File: src/rtl/fetch_stage.sv
// Instruction fetch front end: PC sequencing, credit-limited memory requests and an output FIFO.
// Optional FETCH_BYPASS_EN presents a kept response to decode in its arrival cycle.
module fetch_stage #(
  parameter logic [31:0] RESET_PC = 32'h0000_0000,
  parameter int unsigned DEPTH    = 2
) (
  input  logic        clk,
  input  logic        rst,
  output logic        imemReqValid,
  input  logic        imemReqReady,
  output logic [31:0] imemReqAddr,
  input  logic        imemRespValid,
  input  logic [31:0] imemRespData,
  output logic        outValid,
  input  logic        outStall,
  output logic [31:0] outPc,
  output logic [31:0] outInstr,
  input  logic        redirectValid,
  input  logic [31:0] redirectPc
);

  localparam int unsigned CW = $clog2(DEPTH + 1);
  localparam int unsigned AW = $clog2(DEPTH);
  localparam logic [CW:0] CREDITS = DEPTH[CW:0];

  logic [31:0]   pc_q;
  logic [31:0]   fifo_pc    [DEPTH];
  logic [31:0]   fifo_instr [DEPTH];
  logic [31:0]   issued_pc  [DEPTH];
  logic [AW-1:0] rd_ptr, wr_ptr, issued_rd, issued_wr;
  logic [CW-1:0] fifo_count, inflight, drop_cnt;

  logic          accept, resp_keep, bypass, push, pop, fifo_empty;
  logic [31:0]   resp_pc;
  logic [CW:0]   credit_used;
  logic          unused_pc_bits;

  assign unused_pc_bits = ^redirectPc[1:0];

  assign credit_used  = {1'b0, fifo_count} + {1'b0, inflight};
  assign imemReqValid = !rst && !redirectValid && (credit_used < CREDITS);
  assign imemReqAddr  = pc_q;
  assign accept       = imemReqValid && imemReqReady;

  assign fifo_empty = (fifo_count == '0);
  assign resp_pc    = issued_pc[issued_rd];
  assign resp_keep  = imemRespValid && (drop_cnt == '0) && !redirectValid;

`ifdef FETCH_BYPASS_EN
  assign bypass = resp_keep && fifo_empty && !outStall;
`else
  assign bypass = 1'b0;
`endif

  assign push     = resp_keep && !bypass;
  assign outValid = !rst && !redirectValid && (!fifo_empty || bypass);
  assign pop      = outValid && !outStall && !fifo_empty;

  // Outputs read as zero whenever nothing is presented.
  always_comb begin
    outPc    = '0;
    outInstr = '0;
    if (outValid) begin
      if (!fifo_empty) begin
        outPc    = fifo_pc[rd_ptr];
        outInstr = fifo_instr[rd_ptr];
      end
`ifdef FETCH_BYPASS_EN
      else begin
        outPc    = resp_pc;
        outInstr = imemRespData;
      end
`endif
    end
  end

  always_ff @(posedge clk) begin
    if (rst) begin
      pc_q       <= RESET_PC;
      rd_ptr     <= '0;
      wr_ptr     <= '0;
      issued_rd  <= '0;
      issued_wr  <= '0;
      fifo_count <= '0;
      inflight   <= '0;
      drop_cnt   <= '0;
    end else begin
      if (accept) begin
        issued_wr <= issued_wr + AW'(1);
      end
      if (imemRespValid) begin
        issued_rd <= issued_rd + AW'(1);
      end
      inflight <= inflight + CW'(accept) - CW'(imemRespValid);

      if (redirectValid) begin
        pc_q       <= {redirectPc[31:2], 2'b00};
        rd_ptr     <= '0;
        wr_ptr     <= '0;
        fifo_count <= '0;
        // Every request still outstanding after this cycle is stale, including ones
        // already counted in drop_cnt, so the new count is simply what remains in flight.
        drop_cnt   <= inflight - CW'(imemRespValid);
      end else begin
        if (accept) begin
          pc_q <= pc_q + 32'd4;
        end
        if (imemRespValid && (drop_cnt != '0)) begin
          drop_cnt <= drop_cnt - CW'(1);
        end
        if (push) begin
          wr_ptr <= wr_ptr + AW'(1);
        end
        if (pop) begin
          rd_ptr <= rd_ptr + AW'(1);
        end
        fifo_count <= fifo_count + CW'(push) - CW'(pop);
      end
    end
  end

  // Payload storage needs no reset; occupancy is tracked by the pointers and counters.
  always_ff @(posedge clk) begin
    if (!rst && accept) begin
      issued_pc[issued_wr] <= pc_q;
    end
    if (!rst && !redirectValid && push) begin
      fifo_pc[wr_ptr]    <= resp_pc;
      fifo_instr[wr_ptr] <= imemRespData;
    end
  end

endmodule
File: config.mk
export PLATFORM = ihp-sg13g2
export DESIGN_NAME = fetch_stage
export DESIGN_NICKNAME = d
export VERILOG_FILES = /design/src/rtl/fetch_stage.sv
export SDC_FILE = /design/constraint.sdc
export NUM_CORES = 1
export LEC_CHECK = 0
export BUFFER_PORTS_ARGS = -buffer_cell sg13g2_buf_2
export CAP_MARGIN = 5
export CORE_UTILIZATION = 62
export CTS_CLUSTER_SIZE = 8
export DETAILED_ROUTE_END_ITERATION = 10
export PLACE_DENSITY = 0.92
export SLEW_MARGIN = 0
export SYNTH_ARGS = -nofsm -noshare
export SYNTH_HDL_FRONTEND = slang
export SYNTH_SLANG_ARGS = --single-unit
File: constraint.sdc
create_clock -name clk -period 2.45 [get_ports clk]
set_input_delay 0.1225 -clock clk [delete_from_list [all_inputs] [get_ports clk]]
set_output_delay 0.1225 -clock clk [all_outputs]
set_load 0.01 [all_outputs]
==> results of run 1 <==
[worst min path at each step]
stage / to / slack [ns]
after floorplan: drop_cnt[1]$_SDFFE_PP0P_ / 0.21
after global placement: fifo_pc[0][8]$_DFFE_PP_ / 0.27
after detailed placement: fifo_pc[0][7]$_DFFE_PP_ / 0.27
after CTS: drop_cnt[1]$_SDFFE_PP0P_ / 0.005
after global routing: imemReqAddr[16]$_SDFFE_PP0P_ / 0.004
final: drop_cnt[1]$_SDFFE_PP0P_ / 0.02
[state kept, by name, indices dropped and copies added, names as in the netlist, 2 cells and up, named ones only]
name and flops:
inflight 2, fifo_count 2, issued_pc 60, drop_cnt 2, imemReqAddr 30, fifo_instr 64
fifo_pc 60
[logic make-up (layout without fill, tap and decap cells)]
group	after synthesis	in the layout	share of synthesized area, %
multiplexers	119	119	10.9
flip-flops	226	226	56.0
other	2	230	0.0734
AO/OA/AOI/OAI	237	237	11.2
AND/OR/NAND/NOR	366	366	15.6
XOR/XNOR	15	15	1.10
buffers and inverters	113	330	5.15
[cell usage after synthesis (4+ instances only)]
| master | count |
|---|---|
| a21oi_1 | 122 |
| a221oi_1 | 5 |
| a22oi_1 | 14 |
| and2_1 | 9 |
| and4_1 | 4 |
| buf_1 | 64 |
| buf_2 | 19 |
| buf_4 | 12 |
| buf_8 | 6 |
| dfrbpq_1 | 226 |
| inv_1 | 12 |
| mux2_1 | 119 |
| nand2_1 | 102 |
| nand3_1 | 16 |
| nand4_1 | 13 |
| nor2_1 | 90 |
| nor2b_1 | 100 |
| nor3_1 | 8 |
| nor4_1 | 6 |
| o21ai_1 | 93 |
| or2_1 | 5 |
| xnor2_1 | 9 |
| xor2_1 | 6 |
[per-stage QoR]
stage               util, %  power (mW)  cells  cell area (um^2)  setup WS [ns]
finish                 79.3        10.3   1523             24600          0.636
global placement       73.6        6.88   1477             22800          0.755
CTS                    79.3        10.3   1523             24600          0.643
detailed placement     73.6        6.96   1477             22800          0.662
floorplan                 -        6.67   1306             21400           1.14
global route           79.3        10.6   1523             24600          0.480
[routing by layer]
layer | track usage, % | wire, um
Metal3 | 17.0 | 16900
Metal5 | 0 | 0
Metal4 | 0.174 | 1120
Metal2 | 28.6 | 20600
[layout by cell type (no fill, tap or decap), drive strengths merged, types with 12 or more instances in the layout]
| master | n |
|---|---|
| buf | 314 |
| dfrbpq | 226 |
| tiehi | 226 |
| a21oi | 124 |
| mux2 | 119 |
| nand2 | 102 |
| nor2b | 100 |
| o21ai | 93 |
| nor2 | 91 |
| nand3 | 16 |
| a22oi | 14 |
| nand4 | 13 |
| inv | 12 |
[worst max-delay path, cell delays in order (launching register included)]
cell and delay (ns):
dfrbpq_1 0.26, nand4_1 0.33, nor4_2 0.43, buf_1 0.21, nand4_1 0.22, or4_1 0.21
nand3_1 0.04
[report_power, final]
part,internal [mW],total (mW),switching (mW)
Combinational,0.489,0.956,0.467
Sequential,5.79,6.01,0.218
Clock,2.22,3.31,1.09
Total,8.50,10.3,1.77
[layout make-up]
class                      count  area (um^2)
sequential                   226        11100
clock buffer                  42         1710
inverter                      12         65.3
timing repair buffer         276         2360
tie                          230         1670
multi-input combinational    737         7680
fill                        1122         6410
==> run_results.csv, run 1 <==
group,metric,value,unit
detailed_routing,vias,8716,
worst_hold_path,hold_class,"input port to register",
final_layout,num-nets-final,1591,
yosys,synth.area.top_cells,"dfrbpq_1 (56%), mux2_1 (11%), a21oi_1 (5.6%)",
cts,ctsResizeCount,0,
global_route,antenna_found_initial,0,
cts,htree_levels,3,
timing,max_slew.worst_pin.slew,0.523,ns
cts,numCtsBuffers,38,
die,die_h,214,um
cts,clk_root_buffer_cell,"buf_8",
global_route,grtUsageTotal,11.1,%
final_layout,syn_to_final_growth,24.1,%
global_route,grt_pass1_vias,8864,
global_route,grt_max_degree,9,
critical_path,crit_path_start_kind,"register",
yosys,synth.largest_area_cell,"dfrbpq_1",
detailed_routing,drt_wl_total,38600,um
power_and_ir_drop,cellPowerDensity,419,mW/mm^2
detailed_routing,drt_iter0_drc,508,
critical_path,required,2.62,ns
critical_path,crit_path_max_fanout,8,
placed_design,port_buffers,161,
critical_path,r2r_start,"imemReqAddr[4]$_SDFFE_PP0P_",
worst_hold_path,hold-path-cell-count,2,
placed_design,dpl.hpwl,28800,um
detailed_routing,antenna_left,0,
yosys,synth_top_cell_area_share,56.0,%
die,start_util,63.9,%
critical_path,criticalPathCategory,"register to register",
detailed_routing,via_per_inst,5.72,
yosys,syn_avg_cell_area,18.4,um^2
critical_path,critPathLaunch,"imemReqAddr[4]$_SDFFE_PP0P_",
yosys,synth_area,0.0198,mm^2
critical_path,r2r.worst_path.cells,6,
die,die_w,214,um
critical_path,arrival,1.98,ns
cts,cts_buffer_depth,3,
timing,fin_crit_sh,74.0,%
cts,clk_latency,0.29,ns
timing,post-route-min-period,1.81,ns
yosys,ys.flop_type,"dfrbpq_1",
yosys,synthCells,1078,
timing,rsz0062_at_grt,"no",
worst_hold_path,min_from,"imemRespValid",
yosys,synth-warning-count,1,
critical_path,end_kind,"register",
detailed_routing,wire_per_inst,25.4,um
critical_path,r2r_end,"imemReqAddr[27]$_SDFFE_PP0P_",
critical_path,rrSetupSlack,0.64,ns
cts,clock-sinks,226,
die,coreArea,0.0310,mm^2
detailed_routing,dr.pass1.iters,5,
yosys,ys_types,35,
global_route,grt.overflow.total,0,
timing,max_freq,551,MHz
yosys,ys_seq_elements,226,
die,die_area,0.0456,mm^2
die,io_pins,168,
timing,drv_fanout,0,
outcome,outcome,"completed",
final_layout,antenna_cells,0,
timing,skew,0.00612,ns
placed_design,gp_congestion,0.543,
die,tap_cells,0,
detailed_routing,drc,0,
global_route,grt_pass1_wl,60100,um
cts,cts_hold_buf,4,
power_and_ir_drop,p_leak,593,nW
cts,cts_tree,"built",
final_layout,drive_gt1_share,14.2,%
timing,maxSlewViolCount,0,
cts,cts_setup_buffers,0,
critical_path,crit_end,"imemReqAddr[27]$_SDFFE_PP0P_",
flow_run,cap_violations,0,
timing,fin_setup_tns,0,ns
timing,setup-violations-final,0,
die,fp-row-count,46,
timing,max_slew_margin,79.1,%
cts,clkTransAtPathRegs,0.02,ns
power_and_ir_drop,ir_drop,16.2,mV
timing,hold_slack,0.0243,ns
timing,finalHoldViolations,0,
yosys,ys_seq_area_share,56.0,%
(Power assumes the default switching activity.)
==> run 2: changes to the inputs <==
--- a/config.mk
+++ b/config.mk
@@ -7,10 +7,10 @@
 export LEC_CHECK = 0
 export BUFFER_PORTS_ARGS = -buffer_cell sg13g2_buf_2
 export CAP_MARGIN = 5
-export CORE_UTILIZATION = 62
+export CORE_UTILIZATION = 57
 export CTS_CLUSTER_SIZE = 8
 export DETAILED_ROUTE_END_ITERATION = 10
-export PLACE_DENSITY = 0.92
+export PLACE_DENSITY = 0.86
 export SLEW_MARGIN = 0
 export SYNTH_ARGS = -nofsm -noshare
 export SYNTH_HDL_FRONTEND = slang
==> constraint.sdc (replaced) <==
create_clock -name clk -period 1.8 [get_ports clk]
set_input_delay 0.09 -clock clk [delete_from_list [all_inputs] [get_ports clk]]
set_output_delay 0.09 -clock clk [all_outputs]
set_load 0.01 [all_outputs]
==> run_results.csv, run 2 (synthesis gave the netlist of run 1 again) <==
group,metric,value,unit
outcome,outcome,"completed",
critical_path,worstPathCellList,"dlygate4sd3_1, buf_2, inv_1, nor3_2, nand3_1, buf_2, buf_1, o21ai_1",
global_route,grt_pass1_wl,60800,um
die,tap_cells,0,
placed_design,gp_congestion,0.550,
critical_path,r2r_start,"fifo_count[1]$_SDFF_PP0_",
cts,clk_latency,0.29,ns
worst_hold_path,min_from,"redirectPc[30]",
die,coreArea,0.0337,mm^2
timing,finalHoldViolations,0,
worst_hold_path,hold-path-endpoint,"imemReqAddr[30]$_SDFFE_PP0P_",
timing,max_slew_margin,76.8,%
critical_path,crit_top_cell,"buf_2",
detailed_routing,drc,0,
power_and_ir_drop,cellPowerDensity,552,mW/mm^2
die,die_area,0.0490,mm^2
critical_path,cp_slowest_stage_delay,0.51,ns
cts,numCtsBuffers,38,
detailed_routing,drt_wl_total,39700,um
final_layout,final_cell_mix,"dfrbpq_1 (226), tiehi (226), buf_2 (173)",
timing,skew,0.00744,ns
final_layout,fin_util,75.5,%
cts,clock-sinks,226,
worst_hold_path,hold_class,"input port to register",
cts,clk_root_buffer_cell,"buf_8",
global_route,grt.overflow.total,0,
critical_path,criticalPathCategory,"input port to register",
critical_path,crit_path_start_kind,"input port",
die,io_pins,168,
power_and_ir_drop,p_leak,717,nW
timing,fin_crit_sh,91.7,%
detailed_routing,via_per_inst,5.54,
detailed_routing,wire_per_inst,25.1,um
timing,drv_fanout,0,
final_layout,top_regs,"fifo_instr: 64 flops, fifo_pc: 60 flops, issued_pc: 60 flops",
final_layout,drive_gt1_share,14.3,%
timing,post-route-min-period,1.65,ns
critical_path,rrSetupSlack,0.19,ns
critical_path,crit_path_max_fanout,8,
global_route,grt_max_degree,9,
cts,cts_tree,"built",
cts,htree_levels,3,
flow_run,cap_violations,0,
timing,max_freq,606,MHz
timing,setup-violations-final,0,
detailed_routing,vias,8777,
global_route,grt_pass1_vias,8900,
detailed_routing,antenna_left,0,
critical_path,end_kind,"register",
final_layout,syn_to_final_growth,28.6,%
final_layout,largest_reg_flops,64,
timing,fin_setup_tns,0,ns
final_layout,antenna_cells,0,
final_layout,largest-register,"fifo_instr",
die,start_util,58.7,%
critical_path,r2r_end,"issued_pc[1][23]$_DFFE_PP_",
timing,maxSlewViolCount,0,
power_and_ir_drop,ir_drop,9.04,mV
die,die_h,221,um
cts,clkTransAtPathRegs,0.02,ns
critical_path,required,1.95,ns
critical_path,r2r.worst_path.cells,5,
die,fp-row-count,48,
placed_design,port_buffers,161,
worst_hold_path,hold-path-cell-count,3,
final_layout,fin_cells,1585,
global_route,grtUsageTotal,10.5,%
detailed_routing,drt_iter0_drc,528,
final_layout,num-nets-final,1653,
die,die_w,221,um
timing,rsz0062_at_grt,"no",
cts,cts_buffer_depth,3,
detailed_routing,dr.pass1.iters,4,
critical_path,arrival,1.80,ns
placed_design,post-place-ws,0.113,ns
placed_design,dp_cells,1495,
placed_design,dpl.hpwl,28300,um
critical_path,cp_slowest_cell,"nand3_1",
timing,layout_setup_ws,0.149,ns
timing,max_slew.worst_pin.slew,0.581,ns
global_route,antenna_found_initial,0,
run 2: cell type report:
| cell class | instances | area (um^2) |
|---|---|---|
| sequential | 226 | 11100 |
| clock buffer | 42 | 1710 |
| timing repair buffer | 338 | 3250 |
| inverter | 12 | 65.3 |
| multi-input combinational | 737 | 7680 |
| fill | 1321 | 8260 |
| tie | 230 | 1670 |
run 2: repair_timing:
| action | 4_1_cts | 5_1_grt |
|---|---|---|
| setup buffers | 0 | 0 |
| endpoints found under the setup margin | 0 | 0 |
| gates resized for setup | 0 | 0 |
| hold buffers | 43 | 5 |
| endpoints found under the hold margin | 59 | 8 |
run 2: where the power goes:
group,internal [mW],switching [mW],total [mW]
logic,0.720,0.638,1.36
clock network,3.02,1.49,4.51
registers,7.88,0.294,8.17
run 2: worst max-delay path: cells and delay by family:
family	cells	cell delay, ns
buffers and inverters	5	0.91
AND/OR/NAND/NOR	2	0.67
AO/OA/AOI/OAI	1	0.12
run 2: stage by stage:
step	cell area, um^2	total power, mW	hold slack [ns]
CTS	25400	14.0	0.0000632
floorplan	21400	9.08	0.173
global route	25400	14.4	0.00731
global placement	23000	9.37	0.267
finish	25400	14.0	0.0281
detailed placement	23000	9.45	0.270
run 2: worst max path at each step:
stage / cells after the start / from / slack [ns] / end
finish: 8 / imemRespValid / 0.15 / fifo_pc[1][25]$_DFFE_PP_
CTS: 5 / fifo_count[1]$_SDFF_PP0_ / 0.18 / issued_pc[1][23]$_DFFE_PP_
floorplan: 7 / imemReqAddr[4]$_SDFFE_PP0P_ / 0.49 / imemReqAddr[17]$_SDFFE_PP0P_
global route: 8 / imemRespValid / 0.03 / fifo_pc[1][25]$_DFFE_PP_
global placement: 7 / rst / 0.17 / fifo_pc[1][29]$_DFFE_PP_
detailed placement: 8 / rst / 0.11 / fifo_pc[1][28]$_DFFE_PP_
run 2: routing by layer:
layer / vias up / global-route usage, % / wire (um)
Metal1: 4637 / - / -
Metal2: 3913 / 27.2 / 21500
Metal3: 227 / 16.0 / 16800
Metal4: 0 / 0.0449 / 1360
Metal5: - / 0 / 0
==> run 3: changes to the inputs <==
--- a/config.mk
+++ b/config.mk
@@ -5,13 +5,13 @@
 export SDC_FILE = /design/constraint.sdc
 export NUM_CORES = 1
 export LEC_CHECK = 0
+export ABC_AREA = 1
 export BUFFER_PORTS_ARGS = -buffer_cell sg13g2_buf_2
 export CAP_MARGIN = 5
 export CORE_UTILIZATION = 57
 export CTS_CLUSTER_SIZE = 8
 export DETAILED_ROUTE_END_ITERATION = 10
 export PLACE_DENSITY = 0.86
-export SLEW_MARGIN = 0
 export SYNTH_ARGS = -nofsm -noshare
 export SYNTH_HDL_FRONTEND = slang
 export SYNTH_SLANG_ARGS = --single-unit
==> run_results.csv, run 3 <==
group,metric,value,unit
outcome,outcome,"finished with violations",
outcome,violations,"setup timing",
critical_path,criticalPathCategory,"register to register",
cts,clk_latency,0.29,ns
yosys,ys_types,28,
final_layout,drive_gt1_share,15.0,%
yosys,synth.largest_area_cell,"dfrbpq_1",
timing,max_slew_margin,88.5,%
power_and_ir_drop,cellPowerDensity,555,mW/mm^2
die,die_h,219,um
final_layout,layout_commonest_cell,"tiehi",
critical_path,arrival,2.53,ns
yosys,synth_area,0.0194,mm^2
placed_design,dpl_cell_area,0.0230,mm^2
cts,clkTransAtPathRegs,0.02,ns
global_route,antenna_found_initial,0,
detailed_routing,drt_iter0_drc,330,
detailed_routing,dr.pass1.iters,4,
global_route,grtUsageTotal,10.4,%
timing,fin_setup_tns,-5.73,ns
timing,rsz0062_at_grt,"yes",
final_layout,largest_reg_flops,64,
yosys,ys_seq_elements,226,
timing,maxSlewViolCount,0,
timing,finalHoldViolations,0,
critical_path,crit_path_max_fanout,3,
detailed_routing,wire_per_inst,22.2,um
critical_path,end_kind,"register",
cts,numCtsBuffers,38,
yosys,synth_top_cell_area_share,57.1,%
worst_hold_path,min_from,"imemRespData[2]",
detailed_routing,antenna_left,0,
timing,max_slew.worst_pin.slew,0.289,ns
die,die_area,0.0482,mm^2
yosys,synth-warning-count,1,
timing,layout_setup_ws,-0.573,ns
power_and_ir_drop,p_leak,682,nW
cts,cts_tree,"built",
power_and_ir_drop,ir_drop,8.85,mV
detailed_routing,drt_wl_total,38300,um
die,start_util,58.1,%
detailed_routing,drc,0,
critical_path,required,1.96,ns
final_layout,largest-register,"fifo_instr",
final_layout,syn_to_final_growth,30.7,%
die,io_pins,168,
final_layout,fin_util,76.0,%
final_layout,fin_area,0.0254,mm^2
worst_hold_path,hold_class,"input port to register",
yosys,synthCells,1183,
power_and_ir_drop,power,14.1,mW
die,tap_cells,0,
cts,htree_levels,3,
yosys,synthTopCellsByCount,"dfrbpq_1 (226), nor2_1 (173), a21oi_1 (160)",
critical_path,rrSetupSlack,-0.57,ns
yosys,ys_seq_area_share,57.1,%
placed_design,gp_congestion,0.579,
final_layout,antenna_cells,0,
worst_hold_path,hold-path-cell-count,3,
final_layout,num-nets-final,1796,
global_route,grt_max_degree,9,
die,coreArea,0.0334,mm^2
yosys,yosysMostFrequentCell,"dfrbpq_1",
placed_design,dpl.hpwl,28600,um
detailed_routing,via_per_inst,5.30,
timing,fin_crit_sh,132,%
final_layout,top_regs,"fifo_instr: 64 flops, fifo_pc: 60 flops, issued_pc: 60 flops",
timing,setup-violations-final,16,
yosys,syn_avg_cell_area,16.4,um^2
detailed_routing,vias,9167,
timing,skew,0.00749,ns
cts,cts_buffer_depth,3,
critical_path,r2r_start,"imemReqAddr[3]$_SDFFE_PP0P_",
global_route,grt_pass1_wl,60200,um
global_route,grt.overflow.total,0,
timing,post-route-min-period,2.37,ns
timing,max_freq,421,MHz
critical_path,r2r_end,"imemReqAddr[10]$_SDFFE_PP0P_",
final_layout,fillCellCount,1390,
final_layout,final_cell_mix,"tiehi (226), dfrbpq_1 (222), buf_2 (171)",
worst_hold_path,hold-path-endpoint,"fifo_instr[0][2]$_DFFE_PP_",
die,fp-row-count,48,
placed_design,port_buffers,161,
flow_run,cap_violations,0,
global_route,grt_pass1_vias,9401,
die,die_w,219,um
cts,clock-sinks,226,
yosys,synth.area.top_cells,"dfrbpq_1 (57%), a21oi_1 (7.5%), nor2_1 (6.5%)",
critical_path,r2r.worst_path.cells,26,
yosys,ys.flop_type,"dfrbpq_1",
cts,clk_root_buffer_cell,"buf_8",
timing,drv_fanout,0,
critical_path,crit_path_start_kind,"register",
run 3: cell count changes in the layout (fill, tap and decap cells not counted), moves of 13 or more:
cell,before,now
inv_1,12,105
o21ai_1,93,106
dlygate4sd3_1,48,22
nor2_1,90,168
nor2b_1,100,32
mux2_1,119,60
a21oi_1,122,159
buf_1,112,161
nand2_1,102,122
run 3: critical path: stages, from the launching register on:
cell and delay, ns:
dfrbpq_2 0.19, nand2_2 0.06, nor3_2 0.11, buf_1 0.10, buf_1 0.07, buf_1 0.07
buf_1 0.07, buf_1 0.07, buf_1 0.07, buf_1 0.07, buf_1 0.06, buf_1 0.07
buf_1 0.07, buf_1 0.07, buf_1 0.08, buf_1 0.08, buf_1 0.07, buf_1 0.06
buf_1 0.06, buf_1 0.07, buf_1 0.06, buf_2 0.08, nand2_2 0.06, nor2_2 0.07
nand4_1 0.15, xnor2_1 0.15, a21oi_1 0.09
run 3: report_power, final:
part | switching, mW | total [mW] | internal [mW]
Sequential | 0.274 | 8.22 | 7.95
Clock | 1.48 | 4.50 | 3.02
Combinational | 0.767 | 1.35 | 0.586
Total | 2.52 | 14.1 | 11.6
run 3: final cells by class:
type / count / area, um^2 / area share, %
multi-input cells: 754 / 7070 / 27.9
flip-flops and latches: 226 / 11100 / 43.7
inverters: 118 / 673 / 2.66
tie cells: 230 / 1670 / 6.58
repair buffers: 358 / 3150 / 12.4
clock buffers: 42 / 1710 / 6.74
run 3: cells by family after synthesis:
logic type	synth area share (%)
other cells	0.0748
simple gates	15.7
compound gates	14.1
mux	5.61
buf+inv	6.64
xor+xnor	0.748
flops	57.1
run 3: stage by stage:
step / instances / setup WS (ns) / hold slack, ns
2_1_floorplan: 1411 / -0.419 / 0.213
3_3_place_gp: 1639 / -0.253 / 0.265
3_5_place_dp: 1639 / -0.343 / 0.265
4_1_cts: 1717 / -0.381 / 0.000567
5_1_grt: 1728 / -0.775 / 0.00228
6_report: 1728 / -0.573 / 0.0180
run 3: routing by layer:
| layer | vias to the layer above | GRT usage, % | wire length, um |
|---|---|---|---|
| Metal1 | 4914 | - | - |
| Metal4 | 0 | 0.0456 | 597 |
| Metal3 | 136 | 16.2 | 16800 |
| Metal2 | 4117 | 26.3 | 20900 |
| Metal5 | - | 0 | 0 |
run 3: how the worst max path moves through the flow:
stage                                     start                           end  slack, ns
CTS                 imemReqAddr[3]$_SDFFE_PP0P_  imemReqAddr[28]$_SDFFE_PP0P_      -0.38
detailed placement  imemReqAddr[3]$_SDFFE_PP0P_  imemReqAddr[28]$_SDFFE_PP0P_      -0.34
finish              imemReqAddr[3]$_SDFFE_PP0P_  imemReqAddr[10]$_SDFFE_PP0P_      -0.57
floorplan           imemReqAddr[2]$_SDFFE_PP0P_  imemReqAddr[31]$_SDFFE_PP0P_      -0.42
global route        imemReqAddr[3]$_SDFFE_PP0P_  imemReqAddr[28]$_SDFFE_PP0P_      -0.77
global placement    imemReqAddr[3]$_SDFFE_PP0P_  imemReqAddr[29]$_SDFFE_PP0P_      -0.25
run 3: timing repair:
| action | CTS | global route |
|---|---|---|
| resized for setup | 5 | 27 |
| pin swaps | 0 | 10 |
| setup endpoints to repair | 9 | 17 |
| setup buffers | 22 | 22 |
| hold buffers | 20 | 2 |
| endpoints found under the hold margin | 30 | 2 |
